Note: the PDK is modified. The flow below ran on ASAP7 with modified .lib files, in which the cells' delays, pin capacitances and power were randomly rescaled. The results are therefore not those of the original ASAP7. The other PDK files (.lef, .gds, wire RC) are unchanged.

**src/rtl/avalon_ram_pkg.sv**
```systemverilog
// Shared types and constants for the Avalon-MM RAM model.
package avalon_ram_pkg;

  typedef enum logic {
    IDLE,
    WAIT
  } state_t;

  // Galois feedback mask for x^16 + x^14 + x^13 + x^11 + 1
  localparam logic [15:0] LFSR_TAPS    = 16'hB400;
  localparam logic [15:0] DEFAULT_SEED = 16'hACE1;

  function automatic logic [15:0] lfsr_next(input logic [15:0] v);
    return v[0] ? ((v >> 1) ^ LFSR_TAPS) : (v >> 1);
  endfunction

endpackage

```
**src/rtl/avalon_ram_model_wait_lfsr.sv**
```systemverilog
// 16-bit Galois LFSR that supplies pseudo-random stall lengths.
module wait_lfsr
  import avalon_ram_pkg::*;
#(
  parameter logic [15:0] SEED = DEFAULT_SEED
) (
  input  logic        i_clk,
  input  logic        i_rst_n,
  input  logic        i_advance,
  output logic [15:0] o_value
);

  logic [15:0] r_lfsr;

  always_ff @(posedge i_clk or negedge i_rst_n) begin
    if (!i_rst_n) begin
      r_lfsr <= SEED;
    end else if (i_advance) begin
      r_lfsr <= lfsr_next(r_lfsr);
    end
  end

  assign o_value = r_lfsr;

endmodule

```
**config.mk**
```make
export PLATFORM = asap7
export DESIGN_NAME = wait_lfsr
export DESIGN_NICKNAME = d
export VERILOG_FILES = /design/src/rtl/avalon_ram_pkg.sv /design/src/rtl/avalon_ram_model_wait_lfsr.sv
export SDC_FILE = /design/constraint.sdc
export NUM_CORES = 1
export LEC_CHECK = 0
export ABC_AREA = 1
export BUFFER_PORTS_ARGS = -buffer_cell BUFx4_ASAP7_75t_R
export CAP_MARGIN = 30
export CORE_UTILIZATION = 53
export CORNER = TC
export DETAILED_ROUTE_END_ITERATION = 8
export HOLD_SLACK_MARGIN = 3.0
export PLACE_DENSITY_LB_ADDON = 0.1
export SLEW_MARGIN = 20
export SYNTH_ARGS = -nofsm -noshare
export SYNTH_HDL_FRONTEND = slang
export SYNTH_SLANG_ARGS = --single-unit
export TC_NLDM_LIB_FILES = /design/modified/asap7sc7p5t_AO_RVT_TT_nldm_211120.lib /design/modified/asap7sc7p5t_INVBUF_RVT_TT_nldm_220122.lib /design/modified/asap7sc7p5t_OA_RVT_TT_nldm_211120.lib /design/modified/asap7sc7p5t_SIMPLE_RVT_TT_nldm_211120.lib /design/modified/asap7sc7p5t_SEQ_RVT_TT_nldm_220123.lib
```
**constraint.sdc**
```tcl
# times in ps, capacitances in fF
create_clock -name i_clk -period 670 [get_ports i_clk]
set_input_delay 67 -clock i_clk [delete_from_list [all_inputs] [get_ports i_clk]]
set_output_delay 67 -clock i_clk [all_outputs]
set_load 1 [all_outputs]
```
**asap7_excerpts/config.mk**
```make
# Some lines of asap7/config.mk
# The design's config.mk overrides what is set with ?=.
export DONT_USE_CELLS          = *x1p*_ASAP7* *xp*_ASAP7*
export DONT_USE_CELLS          += SDF* ICG*
export IO_PLACER_H             ?= M4
export IO_PLACER_V             ?= M5
export PLACE_DENSITY ?= 0.60
export MIN_ROUTING_LAYER       ?= M2
export MIN_CLK_ROUTING_LAYER   ?= M4
export MAX_ROUTING_LAYER       ?= M7
```
**asap7_excerpts/tech.lef**
```lef
# Some lines of asap7/lef/asap7_tech_1x_201209.lef
LAYER M1
  TYPE ROUTING ;
  DIRECTION VERTICAL ;
  PITCH 0.036 ;
  WIDTH 0.018 ;
END M1
LAYER M2
  TYPE ROUTING ;
  DIRECTION HORIZONTAL ;
  WIDTH 0.018 ;
  PITCH 0.045 0.036 ;
END M2
LAYER M3
  TYPE ROUTING ;
  DIRECTION VERTICAL ;
  PITCH 0.036 ;
  WIDTH 0.018 ;
END M3
LAYER M4
  TYPE ROUTING ;
  DIRECTION HORIZONTAL ;
  PITCH 0.048 ;
  WIDTH 0.024 ;
END M4
LAYER M5
  TYPE ROUTING ;
  DIRECTION VERTICAL ;
  PITCH 0.048 ;
  WIDTH 0.024 ;
END M5
LAYER M6
  TYPE ROUTING ;
  DIRECTION HORIZONTAL ;
  PITCH 0.064 ;
  WIDTH 0.032 ;
END M6
LAYER M7
  TYPE ROUTING ;
  DIRECTION VERTICAL ;
  PITCH 0.064 ;
  WIDTH 0.032 ;
  TYPE ROUTING ;
  DIRECTION VERTICAL ;
END M7
# Some lines of asap7/lef/asap7sc7p5t_28_R_1x_220121a.lef
SITE asap7sc7p5t
  CLASS CORE ;
  SIZE 0.054 BY 0.270 ;
END asap7sc7p5t
```
**asap7_excerpts/setRC.tcl**
```tcl
# Some lines of asap7/setRC.tcl
# kohm/um and fF/um, for estimates until the routed wires are extracted.
set_layer_rc -layer M2 -resistance 4.62311E-02 -capacitance 1.84542E-01
set_layer_rc -layer M3 -resistance 3.63251E-02 -capacitance 1.53955E-01
set_layer_rc -layer M4 -resistance 2.03083E-02 -capacitance 1.89434E-01
set_layer_rc -layer M5 -resistance 1.93005E-02 -capacitance 1.71593E-01
set_layer_rc -layer M6 -resistance 1.18619E-02 -capacitance 1.76146E-01
set_layer_rc -layer M7 -resistance 1.25311E-02 -capacitance 1.47030E-01
set_wire_rc -signal -resistance 3.23151E-02 -capacitance 1.73323E-01
set_wire_rc -clock -resistance 5.13971E-02 -capacitance 1.44549E-01
```
**asap7_excerpts/modified/cells.lib**
```liberty
/* modified .lib (not the original values) */
/* Excerpt of the modified library that the flow read. It holds, for a selection of cell families,
   the type with the most total area after synthesis (run 1). Some cells of the worst setup path
   after layout (run 1) are included. Some of that path's arcs have their delay table, with only the
   index points near the path's slews and loads. Further tables are examples, with their first few
   index points only. All files have the units and conditions of the first. Everything else is left
   out. */
/* /design/modified/asap7sc7p5t_AO_RVT_TT_nldm_211120.lib (modified) */
library (asap7sc7p5t_AO_RVT_TT_nldm_211120) {
  delay_model : table_lookup;
  capacitive_load_unit (1,ff);
  leakage_power_unit : "1pW";
  time_unit : "1ps";
  voltage_unit : "1V";
  nom_voltage : 0.7;
  lu_table_template (delay_template_7x7_x1) {
    variable_1 : input_net_transition;
    variable_2 : total_output_net_capacitance;
  }
  power_lut_template (power_template_7x7_x1) {
    variable_1 : input_transition_time;
    variable_2 : total_output_net_capacitance;
  }
  cell (AO21x2_ASAP7_75t_R) {
    area : 0.10206;
    leakage_power () {
      value : 124.584;
    }
    pin (Y) {
      direction : output;
      function : "(A1 * A2) + (B)";
      timing () {
        related_pin : "A1";
        timing_sense : positive_unate;
        timing_type : combinational;
        cell_rise (delay_template_7x7_x1) {
          index_1 ("5, 10");
          index_2 ("1.44, 2.88");
          values ( \
            "31.8462, 37.5921", \
            "33.6453, 39.3811" \
          );
        }
      }
      internal_power () {
        related_pin : "B";
        when : "(!A1 * !A2)";
        rise_power (power_template_7x7_x1) {
          index_1 ("5, 10, 20");
          index_2 ("1.44, 2.88, 5.76");
          values ( \
            "0.136888, 0.143702, 0.149805", \
            "0.133968, 0.140464, 0.146852", \
            "0.129138, 0.133541, 0.139191" \
          );
        }
      }
    }
    pin (A1) {
      direction : input;
      capacitance : 0.65648;
    }
    pin (A2) {
      direction : input;
      capacitance : 0.674724;
    }
    pin (B) {
      direction : input;
      capacitance : 0.675486;
    }
  }
}
/* /design/modified/asap7sc7p5t_INVBUF_RVT_TT_nldm_220122.lib (modified) */
library (asap7sc7p5t_INVBUF_RVT_TT_nldm_211120) {
  lu_table_template (delay_template_7x7_x1) {
    variable_1 : input_net_transition;
    variable_2 : total_output_net_capacitance;
  }
  cell (BUFx12f_ASAP7_75t_R) {
    area : 0.26244;
    leakage_power () {
      value : 859.472;
    }
    pin (Y) {
      direction : output;
      function : "A";
    }
    pin (A) {
      direction : input;
      capacitance : 3.16289;
    }
  }
  cell (BUFx4_ASAP7_75t_R) {
    area : 0.10206;
    pin (Y) {
      direction : output;
      function : "A";
      timing () {
        related_pin : "A";
        timing_sense : positive_unate;
        timing_type : combinational;
        cell_rise (delay_template_7x7_x1) {
          index_1 ("40, 80");
          index_2 ("2.88, 5.76, 11.52");
          values ( \
            "56.977, 63.071, 73.5395", \
            "73.0702, 79.4712, 90.0987" \
          );
        }
      }
    }
    pin (A) {
      direction : input;
      capacitance : 0.727314;
    }
  }
  cell (INVx1_ASAP7_75t_R) {
    area : 0.04374;
    leakage_power () {
      value : 29.6721;
    }
    pin (Y) {
      direction : output;
      function : "!A";
      timing () {
        related_pin : "A";
        timing_sense : negative_unate;
        timing_type : combinational;
        cell_rise (delay_template_7x7_x1) {
          index_1 ("80, 160");
          index_2 ("0.72, 1.44, 2.88, 5.76");
          values ( \
            "36.0533, 48.0908, 66.2466, 92.8865", \
            "48.8465, 65.501, 90.7343, 127.858" \
          );
        }
      }
    }
    pin (A) {
      direction : input;
      capacitance : 0.706718;
    }
  }
}
/* /design/modified/asap7sc7p5t_OA_RVT_TT_nldm_211120.lib (modified) */
library (asap7sc7p5t_OA_RVT_TT_nldm_211120) {
  lu_table_template (delay_template_7x7_x1) {
    variable_1 : input_net_transition;
    variable_2 : total_output_net_capacitance;
  }
  cell (OAI21x1_ASAP7_75t_R) {
    area : 0.11664;
    leakage_power () {
      value : 156.895;
    }
    pin (Y) {
      direction : output;
      function : "(!A1 * !A2) + (!B)";
      timing () {
        related_pin : "A1";
        timing_sense : negative_unate;
        timing_type : combinational;
        cell_rise (delay_template_7x7_x1) {
          index_1 ("5, 10");
          index_2 ("0.72, 1.44, 2.88");
          values ( \
            "16.6339, 21.2221, 30.3279", \
            "19.0762, 23.7105, 32.8738" \
          );
        }
      }
    }
    pin (A1) {
      direction : input;
      capacitance : 1.02341;
    }
    pin (A2) {
      direction : input;
      capacitance : 0.876297;
    }
    pin (B) {
      direction : input;
      capacitance : 1.15063;
    }
  }
}
/* /design/modified/asap7sc7p5t_SIMPLE_RVT_TT_nldm_211120.lib (modified) */
library (asap7sc7p5t_SIMPLE_RVT_TT_nldm_211120) {
  lu_table_template (delay_template_7x7_x1) {
    variable_1 : input_net_transition;
    variable_2 : total_output_net_capacitance;
  }
  power_lut_template (power_template_7x7_x1) {
    variable_1 : input_transition_time;
    variable_2 : total_output_net_capacitance;
  }
  cell (NAND2x1_ASAP7_75t_R) {
    area : 0.08748;
    leakage_power () {
      value : 84.849;
    }
    pin (Y) {
      direction : output;
      function : "(!A) + (!B)";
      timing () {
        related_pin : "A";
        timing_sense : negative_unate;
        timing_type : combinational;
        cell_rise (delay_template_7x7_x1) {
          index_1 ("5, 10");
          index_2 ("0.72, 1.44");
          values ( \
            "15.7732, 20.2788", \
            "18.3806, 23.0341" \
          );
        }
      }
    }
    pin (A) {
      direction : input;
      capacitance : 1.27734;
    }
    pin (B) {
      direction : input;
      capacitance : 1.27753;
    }
  }
  cell (NOR2x1_ASAP7_75t_R) {
    area : 0.08748;
    leakage_power () {
      value : 54.9821;
    }
    pin (Y) {
      direction : output;
      function : "(!A * !B)";
      timing () {
        related_pin : "A";
        timing_sense : negative_unate;
        timing_type : combinational;
        cell_rise (delay_template_7x7_x1) {
          index_1 ("5, 10, 20");
          index_2 ("0.72, 1.44, 2.88");
          values ( \
            "10.3507, 13.4797, 19.6439", \
            "12.0276, 15.1813, 21.3775", \
            "14.69, 18.1993, 24.4288" \
          );
        }
      }
      internal_power () {
        related_pin : "B";
        rise_power (power_template_7x7_x1) {
          index_1 ("5, 10, 20");
          index_2 ("0.72, 1.44, 2.88");
          values ( \
            "0.317033, 0.323246, 0.327711", \
            "0.306981, 0.316542, 0.319194", \
            "0.30008, 0.305174, 0.310835" \
          );
        }
      }
    }
    pin (A) {
      direction : input;
      capacitance : 0.921251;
    }
    pin (B) {
      direction : input;
      capacitance : 0.935806;
    }
  }
  cell (TIEHIx1_ASAP7_75t_R) {
    area : 0.04374;
    leakage_power () {
      value : 0.596246;
    }
    pin (H) {
      direction : output;
      function : "1";
    }
  }
  cell (XNOR2x2_ASAP7_75t_R) {
    area : 0.16038;
    leakage_power () {
      value : 227.076;
    }
    pin (Y) {
      direction : output;
      function : "(A * B) + (!A * !B)";
      timing () {
        related_pin : "A";
        timing_sense : positive_unate;
        timing_type : combinational;
        when : "B";
        cell_rise (delay_template_7x7_x1) {
          index_1 ("5, 10, 20");
          index_2 ("1.44, 2.88, 5.76");
          values ( \
            "25.4723, 29.7711, 37.1535", \
            "26.8153, 31.1136, 38.4975", \
            "29.4304, 33.7144, 41.0708" \
          );
        }
      }
    }
    pin (A) {
      direction : input;
      capacitance : 1.22555;
    }
    pin (B) {
      direction : input;
      capacitance : 1.18484;
    }
  }
}
/* /design/modified/asap7sc7p5t_SEQ_RVT_TT_nldm_220123.lib (modified) */
library (asap7sc7p5t_SEQ_RVT_TT_nldm_220123) {
  lu_table_template (delay_template_7x7) {
    variable_1 : input_net_transition;
    variable_2 : total_output_net_capacitance;
  }
  power_lut_template (passive_power_template_7x1) {
    variable_1 : input_transition_time;
  }
  cell (DFFASRHQNx1_ASAP7_75t_R) {
    area : 0.37908;
    leakage_power () {
      value : 196.217;
    }
    pin (QN) {
      direction : output;
      function : "IQN";
      timing () {
        related_pin : "CLK";
        timing_sense : non_unate;
        timing_type : rising_edge;
        cell_fall (delay_template_7x7) {
          index_1 ("20, 40, 80, 160");
          index_2 ("2.88, 5.76");
          values ( \
            "112.075, 132.893", \
            "120.86, 141.685", \
            "133.602, 154.433", \
            "150.977, 171.808" \
          );
        }
      }
    }
    pin (CLK) {
      direction : input;
      capacitance : 0.55085;
      internal_power () {
        when : "(!D * !RESETN * !SETN * !QN)";
        rise_power (passive_power_template_7x1) {
          index_1 ("5, 10");
          values ( \
            "0.205601, 0.203363" \
          );
        }
      }
    }
    pin (D) {
      direction : input;
      capacitance : 0.668398;
    }
    pin (RESETN) {
      direction : input;
      capacitance : 0.88035;
    }
    pin (SETN) {
      direction : input;
      capacitance : 1.28455;
    }
    ff (IQN,IQNN) {
      clear : "!SETN";
      clocked_on : "CLK";
      next_state : "!D";
      preset : "!RESETN";
    }
  }
}
```
The following results are with the modified .lib, not the original.
# Cells and area after synthesis (run 1), for the excerpt's cell types
# synth_cell_usage
cell	n	area_um2
DFFASRHQNx1	16	6.065
NOR2x1	13	1.137
AO21x2	7	0.714
INVx1	16	0.700
XNOR2x2	3	0.481
OAI21x1	3	0.350
BUFx12f	1	0.262
NAND2x1	3	0.262
TIEHIx1	1	0.044
types not in the excerpt (4)	9	0.977
total	72	10.993

# Slew, load and delay along the final worst setup path (run 1)
# Loads are pin plus wire capacitance. Wire resistance can move a delay away from a plain table lookup.
# layout_launch
path_kind	register to output
launch_clock_arrival_ps	76.0
# layout_path_arcs
cell	arc	edges	wire_delay_in_ps	input_transition_ps	fanout	load_cap_fF	cell_delay_ps	t_out_ps
DFFASRHQNx1	CLK -> QN	rise -> fall	0.0	46.7	5	5.13	139.1	215.2
INVx1	A -> Y	fall -> rise	0.2	84.8	2	1.50	49.9	265.3
BUFx4	A -> Y	rise -> rise	0.1	57.9	1	1.15	60.4	325.8
# layout_path_end
arrival_time_ps	325.9
required_ps	603.0
slack_ps	277.1

The following results are with the modified .lib, not the original.
==> results of run 1 <==
critical path, stage by stage (launching register included):
cell and delay (ps):
DFFASRHQNx1 139, INVx1 50, BUFx4 60
routing by layer:
layer	routed length, µm	up-vias	global-route usage [%]
M1	-	263	-
M2	57	374	10.4
M3	79	42	10.1
M4	13	16	2.18
M5	10	0	3.14
M6	0	0	0
M7	0	-	0
through the flow:
step / hold slack, ps / setup slack (ps) / area [µm²] / cells / utilization [%]
finish: 12.2 / 277 / 14.1 / 138 / 72.8
global route: 9.80 / 268 / 14.1 / 138 / 72.8
CTS: 11.7 / 276 / 14.1 / 138 / 72.8
detailed placement: 82.0 / 374 / 13.8 / 134 / 71.3
global placement: 82.0 / 378 / 13.8 / 134 / 71.3
floorplan: 25.7 / 424 / 11.6 / 87 / -
path summary, 6_finish.rpt:
check | from | end | slack [ps] | cells past startpoint
setup / recovery | o_value[0] | o_value[0] | 277 | 2
hold / removal | i_rst_n | o_value[4] | 12 | 2
setup reg to reg | o_value[0] | o_value[15] | 419 | 2
hold reg to reg | o_value[15] | o_value[15] | 120 | 2
max in group asynchronous | i_rst_n | o_value[11] | 585 | 2
min in group i_clk | i_advance | o_value[1] | 71 | 2
kinds of logic after synthesis:
| family | after synthesis |
|---|---|
| xor gates and xnor gates | 3 |
| buffers and inverters | 20 |
| other | 1 |
| DFF | 16 |
| and+or+nand+nor | 16 |
| AOI/OAI and AO/OA | 16 |
Yosys cell counts, drive strengths merged:
cell type  instances
AO21              13
BUF                3
DFFASRHQN         16
INV               17
NAND2              3
NOR2              13
OAI21              3
TIEHI              1
XNOR2              3
cell type report:
type,instances,area (µm²),area share [%]
Sequential cell,16,6.07,43.0
Inverter,17,0.802,5.69
Tie cell,16,0.700,4.96
Tap cell,32,0.933,6.62
Multi-Input combinational cell,35,3.47,24.6
Timing Repair Buffer,19,1.91,13.5
Clock buffer,3,0.219,1.55
power by group through the flow:
stage               clock [mW]  combinational [mW]  sequential, mW
finish                  0.0139              0.0450          0.0346
global route            0.0150              0.0473          0.0352
CTS                     0.0140              0.0456          0.0347
detailed placement           0              0.0454          0.0352
global placement             0              0.0451          0.0350
floorplan                    0              0.0276          0.0344
what timing repair did:
item                                    4_1_cts  5_1_grt
hold buffers                                  1        0
setup buffers                                 0        0
endpoints found under the setup margin        0        0
endpoints found under the hold margin        16        0
gates resized for setup                       0        0
==> results.sh, run 1 <==
export IMPL_num_nets_final=111
export IMPL_status="complete, no violations"
export IMPL_clk_latency_ps=76
export IMPL_p_int_uw=57.7
export IMPL_syn_area_per_cell_um2=0.153
export IMPL_io_buffers=18
export IMPL_vias=695
export IMPL_globalRouteOverflowTotal=0
export IMPL_ios=19
export IMPL_min_path_type="primary input to asynchronous set/reset pin"
export IMPL_cts_tree="done"
export IMPL_cts_clk_slew_worst_paths_ps=47
export IMPL_synth_area_um2=11.0
export IMPL_largest_register_ffs=16
export IMPL_die_x_um=6.55
export IMPL_htreeDepth=1
export IMPL_power_density_mw_per_mm2=6640
export IMPL_antenna_left=0
export IMPL_num_rows=16
export IMPL_cp_data_arrival_time_ps=326
export IMPL_firstDrtPassIters=2
export IMPL_crit_path_start_kind="register"
export IMPL_timing_final_crit_share_pct=58.6
export IMPL_yosys_area_share_simple_pct=12.7
export IMPL_grt_pass1_wl_um=276
export IMPL_synth_seq_cells=16
export IMPL_dp_hpwl_um=126
export IMPL_cts_made_buffers=3
export IMPL_synth_xor_area_share_pct=4.38
export IMPL_vdd_drop_max_mv=2.07
export IMPL_final_cell_mix="BUFx4 (18), INVx1 (16), DFFASRHQNx1 (16), TIEHIx1 (16), NOR2x1 (13)"
export IMPL_total_power_uw=93.6
export IMPL_synth_top_cell_area_share_pct=55.2
export IMPL_p_sw_uw=35.9
export IMPL_fmax_mhz=2550
export IMPL_synth_compound_area_share_pct=14.5
export IMPL_ys_warn_count=1
export IMPL_leakage_nw=8.05
export IMPL_cts_root_buf="BUFx2"
export IMPL_cp_max_fo=5
export IMPL_cts_sinks=16
export IMPL_synth_fa_ha_area_share_pct=0
export IMPL_cp_end_kind="primary output"
export IMPL_drc=0
export IMPL_clockBufferDepth=2
export IMPL_drive_gt1_share_pct=31.1
export IMPL_period_needed_ps=393
export IMPL_die_area_um2=43.0
export IMPL_core_um2=19.4
export IMPL_start_util_pct=56.8
export IMPL_p_clk_share_pct=14.9
export IMPL_synth_area_leader_cell="DFFASRHQNx1"
export IMPL_ys_types=13
export IMPL_syn_to_final_growth_pct=28.3
export IMPL_cp_required_ps=603
export IMPL_synth_comb_area_leader="compound AO/OA/AOI/OAI gates"
export IMPL_final_common_cell="BUFx4"
export IMPL_finalSetupViolations=0
export IMPL_netlist_instances=72
export IMPL_worstSetupPathType="register to primary output"
export IMPL_die_h_um=6.55
export IMPL_combPwrFrac_pct=48.1
export IMPL_grt_max_degree=28
export IMPL_hold_viol=0
export IMPL_drv_cap=0
export IMPL_vias_per_cell=5.04
export IMPL_gp_congestion=0.486
export IMPL_wl_per_cell_um=1.17
export IMPL_swShare_pct=38.3
export IMPL_wl_um=161
export IMPL_fin_worst_skew_ps=5.83
export IMPL_rsz0062_at_grt="no"
export IMPL_worst_slew_pin_slew_ps=114
export IMPL_slew_headroom_pct=64.5
export IMPL_netlist_top_cells_area="DFFASRHQNx1 (55%), NOR2x1 (10%), AO21x2 (6.5%), INVx1 (6.4%), AO21x1 (4.8%)"
export IMPL_first_global_vias=661
export IMPL_setup_tns_ps=0
export IMPL_maxSlewViolCount=0
export IMPL_ys_seq_area_share_pct=55.2
export IMPL_gr_usage_all_layers_pct=5.21
export IMPL_fill_cells=117
export IMPL_sequentialPowerShare_pct=37.0
export IMPL_num_antenna_cells=0
export IMPL_drt_iter0_drc=36
(Power assumes the default switching activity.)
==> run 2, diff against run 1 <==
==> constraint.sdc (replaced) <==
# times in ps, capacitances in fF
create_clock -name i_clk -period 370 [get_ports i_clk]
set_input_delay 37 -clock i_clk [delete_from_list [all_inputs] [get_ports i_clk]]
set_output_delay 37 -clock i_clk [all_outputs]
set_load 1 [all_outputs]
The following results are with the modified .lib, not the original.
==> results.sh, run 2 (synthesized netlist as in run 1, its figures left out) <==
export IMPL_min_path_type="primary input to asynchronous set/reset pin"
export IMPL_grt_pass1_wl_um=278
export IMPL_rsz0062_at_grt="no"
export IMPL_final_cell_mix="BUFx4 (18), INVx1 (16), DFFASRHQNx1 (16), TIEHIx1 (16), NOR2x1 (13)"
export IMPL_start_util_pct=56.8
export IMPL_gr_usage_all_layers_pct=5.25
export IMPL_leakage_nw=8.30
export IMPL_cts_made_buffers=3
export IMPL_firstDrtPassIters=3
export IMPL_fin_worst_skew_ps=5.75
export IMPL_drive_gt1_share_pct=32.4
export IMPL_htreeDepth=1
export IMPL_die_h_um=6.55
export IMPL_first_global_vias=638
export IMPL_vias=674
export IMPL_drc=0
export IMPL_slowest_stage="DFFASRHQNx1"
export IMPL_period_needed_ps=346
export IMPL_cp_required_ps=333
export IMPL_p_sw_uw=65.3
export IMPL_worstSetupPathType="register to primary output"
export IMPL_worst_slew_pin_slew_ps=149
export IMPL_ios=19
export IMPL_vdd_drop_max_mv=3.87
export IMPL_final_common_cell="BUFx4"
export IMPL_swShare_pct=38.2
export IMPL_final_core_util_pct=73.6
export IMPL_finalSetupViolations=0
export IMPL_core_um2=19.4
export IMPL_cts_root_buf="BUFx2"
export IMPL_wl_per_cell_um=1.16
export IMPL_vias_per_cell=4.81
export IMPL_p_int_uw=105
export IMPL_hold_viol=0
export IMPL_syn_to_final_growth_pct=29.7
export IMPL_dp_cells=134
export IMPL_die_area_um2=43.0
export IMPL_fmax_mhz=2890
export IMPL_drv_cap=0
export IMPL_drt_iter0_drc=28
export IMPL_slew_headroom_pct=53.4
export IMPL_total_power_uw=171
export IMPL_combPwrFrac_pct=48.8
export IMPL_antenna_left=0
export IMPL_maxSlewViolCount=0
export IMPL_status="complete, no violations"
export IMPL_cts_tree="done"
export IMPL_num_nets_final=113
export IMPL_final_cells=140
export IMPL_wl_um=162
export IMPL_stdcell_area_um2=14.3
export IMPL_grt_max_degree=28
export IMPL_crit_path_start_kind="register"
export IMPL_globalRouteOverflowTotal=0
export IMPL_gp_congestion=0.485
export IMPL_num_rows=16
export IMPL_cp_data_arrival_time_ps=309
export IMPL_num_antenna_cells=0
export IMPL_path_cells="INVx1, BUFx4"
export IMPL_setup_tns_ps=0
export IMPL_sequentialPowerShare_pct=36.4
export IMPL_io_buffers=18
export IMPL_cp_slowest_stage_delay_ps=129
export IMPL_p_clk_share_pct=14.8
export IMPL_power_density_mw_per_mm2=12000
export IMPL_largest_register_ffs=16
export IMPL_dp_hpwl_um=124
export IMPL_cp_end_kind="primary output"
export IMPL_cts_clk_slew_worst_paths_ps=47
export IMPL_cts_sinks=16
export IMPL_timing_final_crit_share_pct=93.5
export IMPL_cp_max_fo=4
export IMPL_post_dp_cell_area_um2=13.8
export IMPL_clk_latency_ps=76
export IMPL_clockBufferDepth=2
export IMPL_die_x_um=6.55
run 2: changes by cell type in the layout (fill, tap and decap cells not counted), sizes merged:
cell / change
BUF: +2
run 2: critical path: cells and delay by family (launching register included):
kind | cells | cell delay [ps]
flops | 1 | 129
buf+inv | 2 | 103
run 2: layout make-up:
class,count,area [µm²]
flip-flops and latches,16,6.07
fillers,110,5.10
clock buffers,3,0.219
tie cells,16,0.700
repair buffers,21,2.07
multi-input cells,35,3.47
inverters,17,0.802
well taps,32,0.933
run 2: repair_timing:
action / CTS / global route
hold buffers: 2 / 0
endpoints found under the hold margin: 16 / 0
endpoints found under the setup margin: 0 / 1
setup buffers: 0 / 1
gates resized for setup: 0 / 0
run 2: worst paths after layout:
path	to	startpoint	slack, ps	cells past startpoint
max	o_value[0]	o_value[0]	24	2
min	o_value[3]	i_rst_n	27	3
max reg2reg	o_value[10]	o_value[0]	98	3
min reg2reg	o_value[15]	o_value[15]	120	2
max in group asynchronous	o_value[11]	i_rst_n	242	3
min in group i_clk	o_value[1]	i_advance	41	2
run 2: power groups by stage:
stage / sequential (mW) / clock [mW] / combinational (mW)
4_1_cts: 0.0628 / 0.0254 / 0.0827
6_report: 0.0622 / 0.0253 / 0.0832
3_5_place_dp: 0.0639 / 0 / 0.0821
3_3_place_gp: 0.0634 / 0 / 0.0816
5_1_grt: 0.0634 / 0.0272 / 0.0874
2_1_floorplan: 0.0622 / 0 / 0.0500
run 2: stage by stage:
stage	hold slack, ps	setup WS, ps
detailed placement	52.0	105
finish	27.2	23.9
global route	27.3	15.7
global placement	52.0	108
floorplan	-4.33	124
CTS	26.7	6.35
run 2: routing by layer:
| metal | GRT usage (%) | up-vias | wire, µm |
|---|---|---|---|
| M5 | 3.14 | 0 | 11 |
| M1 | - | 267 | - |
| M6 | 0 | 0 | 0 |
| M3 | 9.65 | 28 | 79 |
| M2 | 11.1 | 363 | 59 |
| M4 | 2.18 | 16 | 12 |
| M7 | 0 | - | 0 |
==> run 3, diff against run 2 <==
--- a/config.mk
+++ b/config.mk
@@ -12,7 +12,7 @@
 export CORNER = TC
 export DETAILED_ROUTE_END_ITERATION = 8
 export HOLD_SLACK_MARGIN = 3.0
-export PLACE_DENSITY_LB_ADDON = 0.1
+export PLACE_DENSITY_LB_ADDON = 0.05
 export SLEW_MARGIN = 20
 export SYNTH_ARGS = -nofsm -noshare
 export SYNTH_HDL_FRONTEND = slang
The following results are with the modified .lib, not the original.
==> results.sh, run 3 (synthesized netlist as in run 1, its figures left out) <==
export IMPL_hold_viol=0
export IMPL_leakage_nw=8.89
export IMPL_drc=0
export IMPL_antenna_left=0
export IMPL_crit_family="flip-flops"
export IMPL_cp_end_kind="primary output"
export IMPL_cts_root_buf="BUFx2"
export IMPL_clk_latency_ps=78
export IMPL_min_path_type="primary input to asynchronous set/reset pin"
export IMPL_route_m3_wl_um=84
export IMPL_die_area_um2=43.0
export IMPL_die_h_um=6.55
export IMPL_vdd_drop_max_mv=3.92
export IMPL_worst_path_stages=2
export IMPL_cp_data_arrival_time_ps=314
export IMPL_r2r_slack_ps=66
export IMPL_fill_cells=104
export IMPL_power_density_mw_per_mm2=12600
export IMPL_worstSetupPathType="register to primary output"
export IMPL_drive_gt1_share_pct=34.2
export IMPL_vias_per_cell=4.80
export IMPL_cts_tree="done"
export IMPL_dp_hpwl_um=124
export IMPL_num_antenna_cells=0
export IMPL_cp_startpoint="o_value[0]"
export IMPL_gr_usage_all_layers_pct=5.54
export IMPL_timing_final_crit_share_pct=94.8
export IMPL_cp_required_ps=333
export IMPL_finalSetupViolations=0
export IMPL_grt_pass1_wl_um=295
export IMPL_fin_worst_skew_ps=6.07
export IMPL_num_nets_final=115
export IMPL_worst_slew_pin_slew_ps=147
export IMPL_ios=19
export IMPL_drt_iter0_drc=17
export IMPL_grt_max_degree=28
export IMPL_wl_um=171
export IMPL_num_rows=16
export IMPL_status="complete, no violations"
export IMPL_endpoint="o_value[0]"
export IMPL_slowest_stage="DFFASRHQNx1"
export IMPL_first_global_vias=708
export IMPL_htreeDepth=1
export IMPL_ff2ff_path_depth=4
export IMPL_fmax_mhz=2850
export IMPL_path_cells="INVx1, BUFx4"
export IMPL_vias=686
export IMPL_wl_per_cell_um=1.20
export IMPL_io_buffers=18
export IMPL_regToRegEndpoint="o_value[10]"
export IMPL_cts_sinks=16
export IMPL_globalRouteOverflowTotal=0
export IMPL_maxSlewViolCount=0
export IMPL_wl_m2_um=62
export IMPL_largest_register_ffs=16
export IMPL_syn_to_final_growth_pct=32.9
export IMPL_cts_made_buffers=3
export IMPL_final_cells=143
export IMPL_setup_tns_ps=0
export IMPL_total_power_uw=184
export IMPL_crit_path_start_kind="register"
export IMPL_final_common_cell="BUFx4"
export IMPL_period_needed_ps=351
export IMPL_cp_num_buf_inv=2
export IMPL_final_cell_mix="BUFx4 (18), INVx1 (16), DFFASRHQNx1 (16), TIEHIx1 (16), NOR2x1 (13)"
export IMPL_cp_max_fo=4
export IMPL_drv_cap=0
export IMPL_dp_cells=134
export IMPL_core_um2=19.4
export IMPL_clockBufferDepth=2
export IMPL_rsz0062_at_grt="no"
export IMPL_wl_m4_um=15
export IMPL_firstDrtPassIters=2
export IMPL_die_x_um=6.55
export IMPL_cp_slowest_stage_delay_ps=131
export IMPL_rr_startpoint="o_value[0]"
export IMPL_slew_headroom_pct=54.0
export IMPL_start_util_pct=56.8
export IMPL_gp_congestion=0.480
export IMPL_cts_resized_gates=0
export IMPL_cts_clk_slew_worst_paths_ps=52
-- run 3: changes by cell type in the layout (fill, tap and decap cells not counted) --
cell	delta
BUFx8	+1
BUFx3	+2
-- run 3: worst min-delay path by stage --
stage                     slack, ps         end  startpoint
after global placement           52  o_value[3]     i_rst_n
after detailed placement         52  o_value[4]     i_rst_n
after global routing             24  o_value[2]     i_rst_n
after CTS                        25  o_value[4]     i_rst_n
final                            24  o_value[2]     i_rst_n
after floorplan                  -4  o_value[0]     i_rst_n
-- run 3: report_power, final --
group / internal [mW] / switching, mW / leakage [nW]
Sequential: 0.0492 / 0.0128 / 1.68
Clock: 0.0170 / 0.0191 / 0.466
Combinational: 0.0496 / 0.0361 / 6.74
-- run 3: per-stage QoR --
step / hold WS, ps / util (%) / setup WS, ps / instance area (µm²)
6_report: 24.2 / 75.5 / 19.2 / 14.6
5_1_grt: 23.5 / 75.5 / 2.58 / 14.6
4_1_cts: 25.1 / 74.1 / 0.0765 / 14.3
3_5_place_dp: 52.0 / 71.3 / 101 / 13.8
3_3_place_gp: 52.3 / 71.3 / 107 / 13.8
2_1_floorplan: -4.33 / - / 124 / 11.6
-- run 3: timing repair --
action,4_1_cts,5_1_grt
hold buffers,2,0
endpoints found under the setup margin,0,1
setup buffers,0,3
hold endpoints to repair,16,0
-- run 3: area by class of cell --
cell class	instances	area, µm²	area share [%]
sequential	16	6.07	41.5
multi-input combinational	35	3.47	23.8
timing repair buffer	23	2.25	15.4
tap	32	0.933	6.39
inverter	17	0.802	5.49
tie	16	0.700	4.79
clock buffer	4	0.394	2.69
-- run 3: tightest hold or removal path: stages --
cell and delay, ps:
BUFx2 21, BUFx4 37, BUFx2 79
-- run 3: layer usage --
| metal | track usage (%) | vias to the layer above | share of wire (%) |
|---|---|---|---|
| M1 | - | 272 | - |
| M2 | 10.8 | 360 | 36 |
| M3 | 11.1 | 39 | 49 |
| M4 | 2.28 | 15 | 8.8 |
| M5 | 3.04 | 0 | 5.3 |
| M6 | 0 | 0 | 0 |
| M7 | 0 | - | 0 |
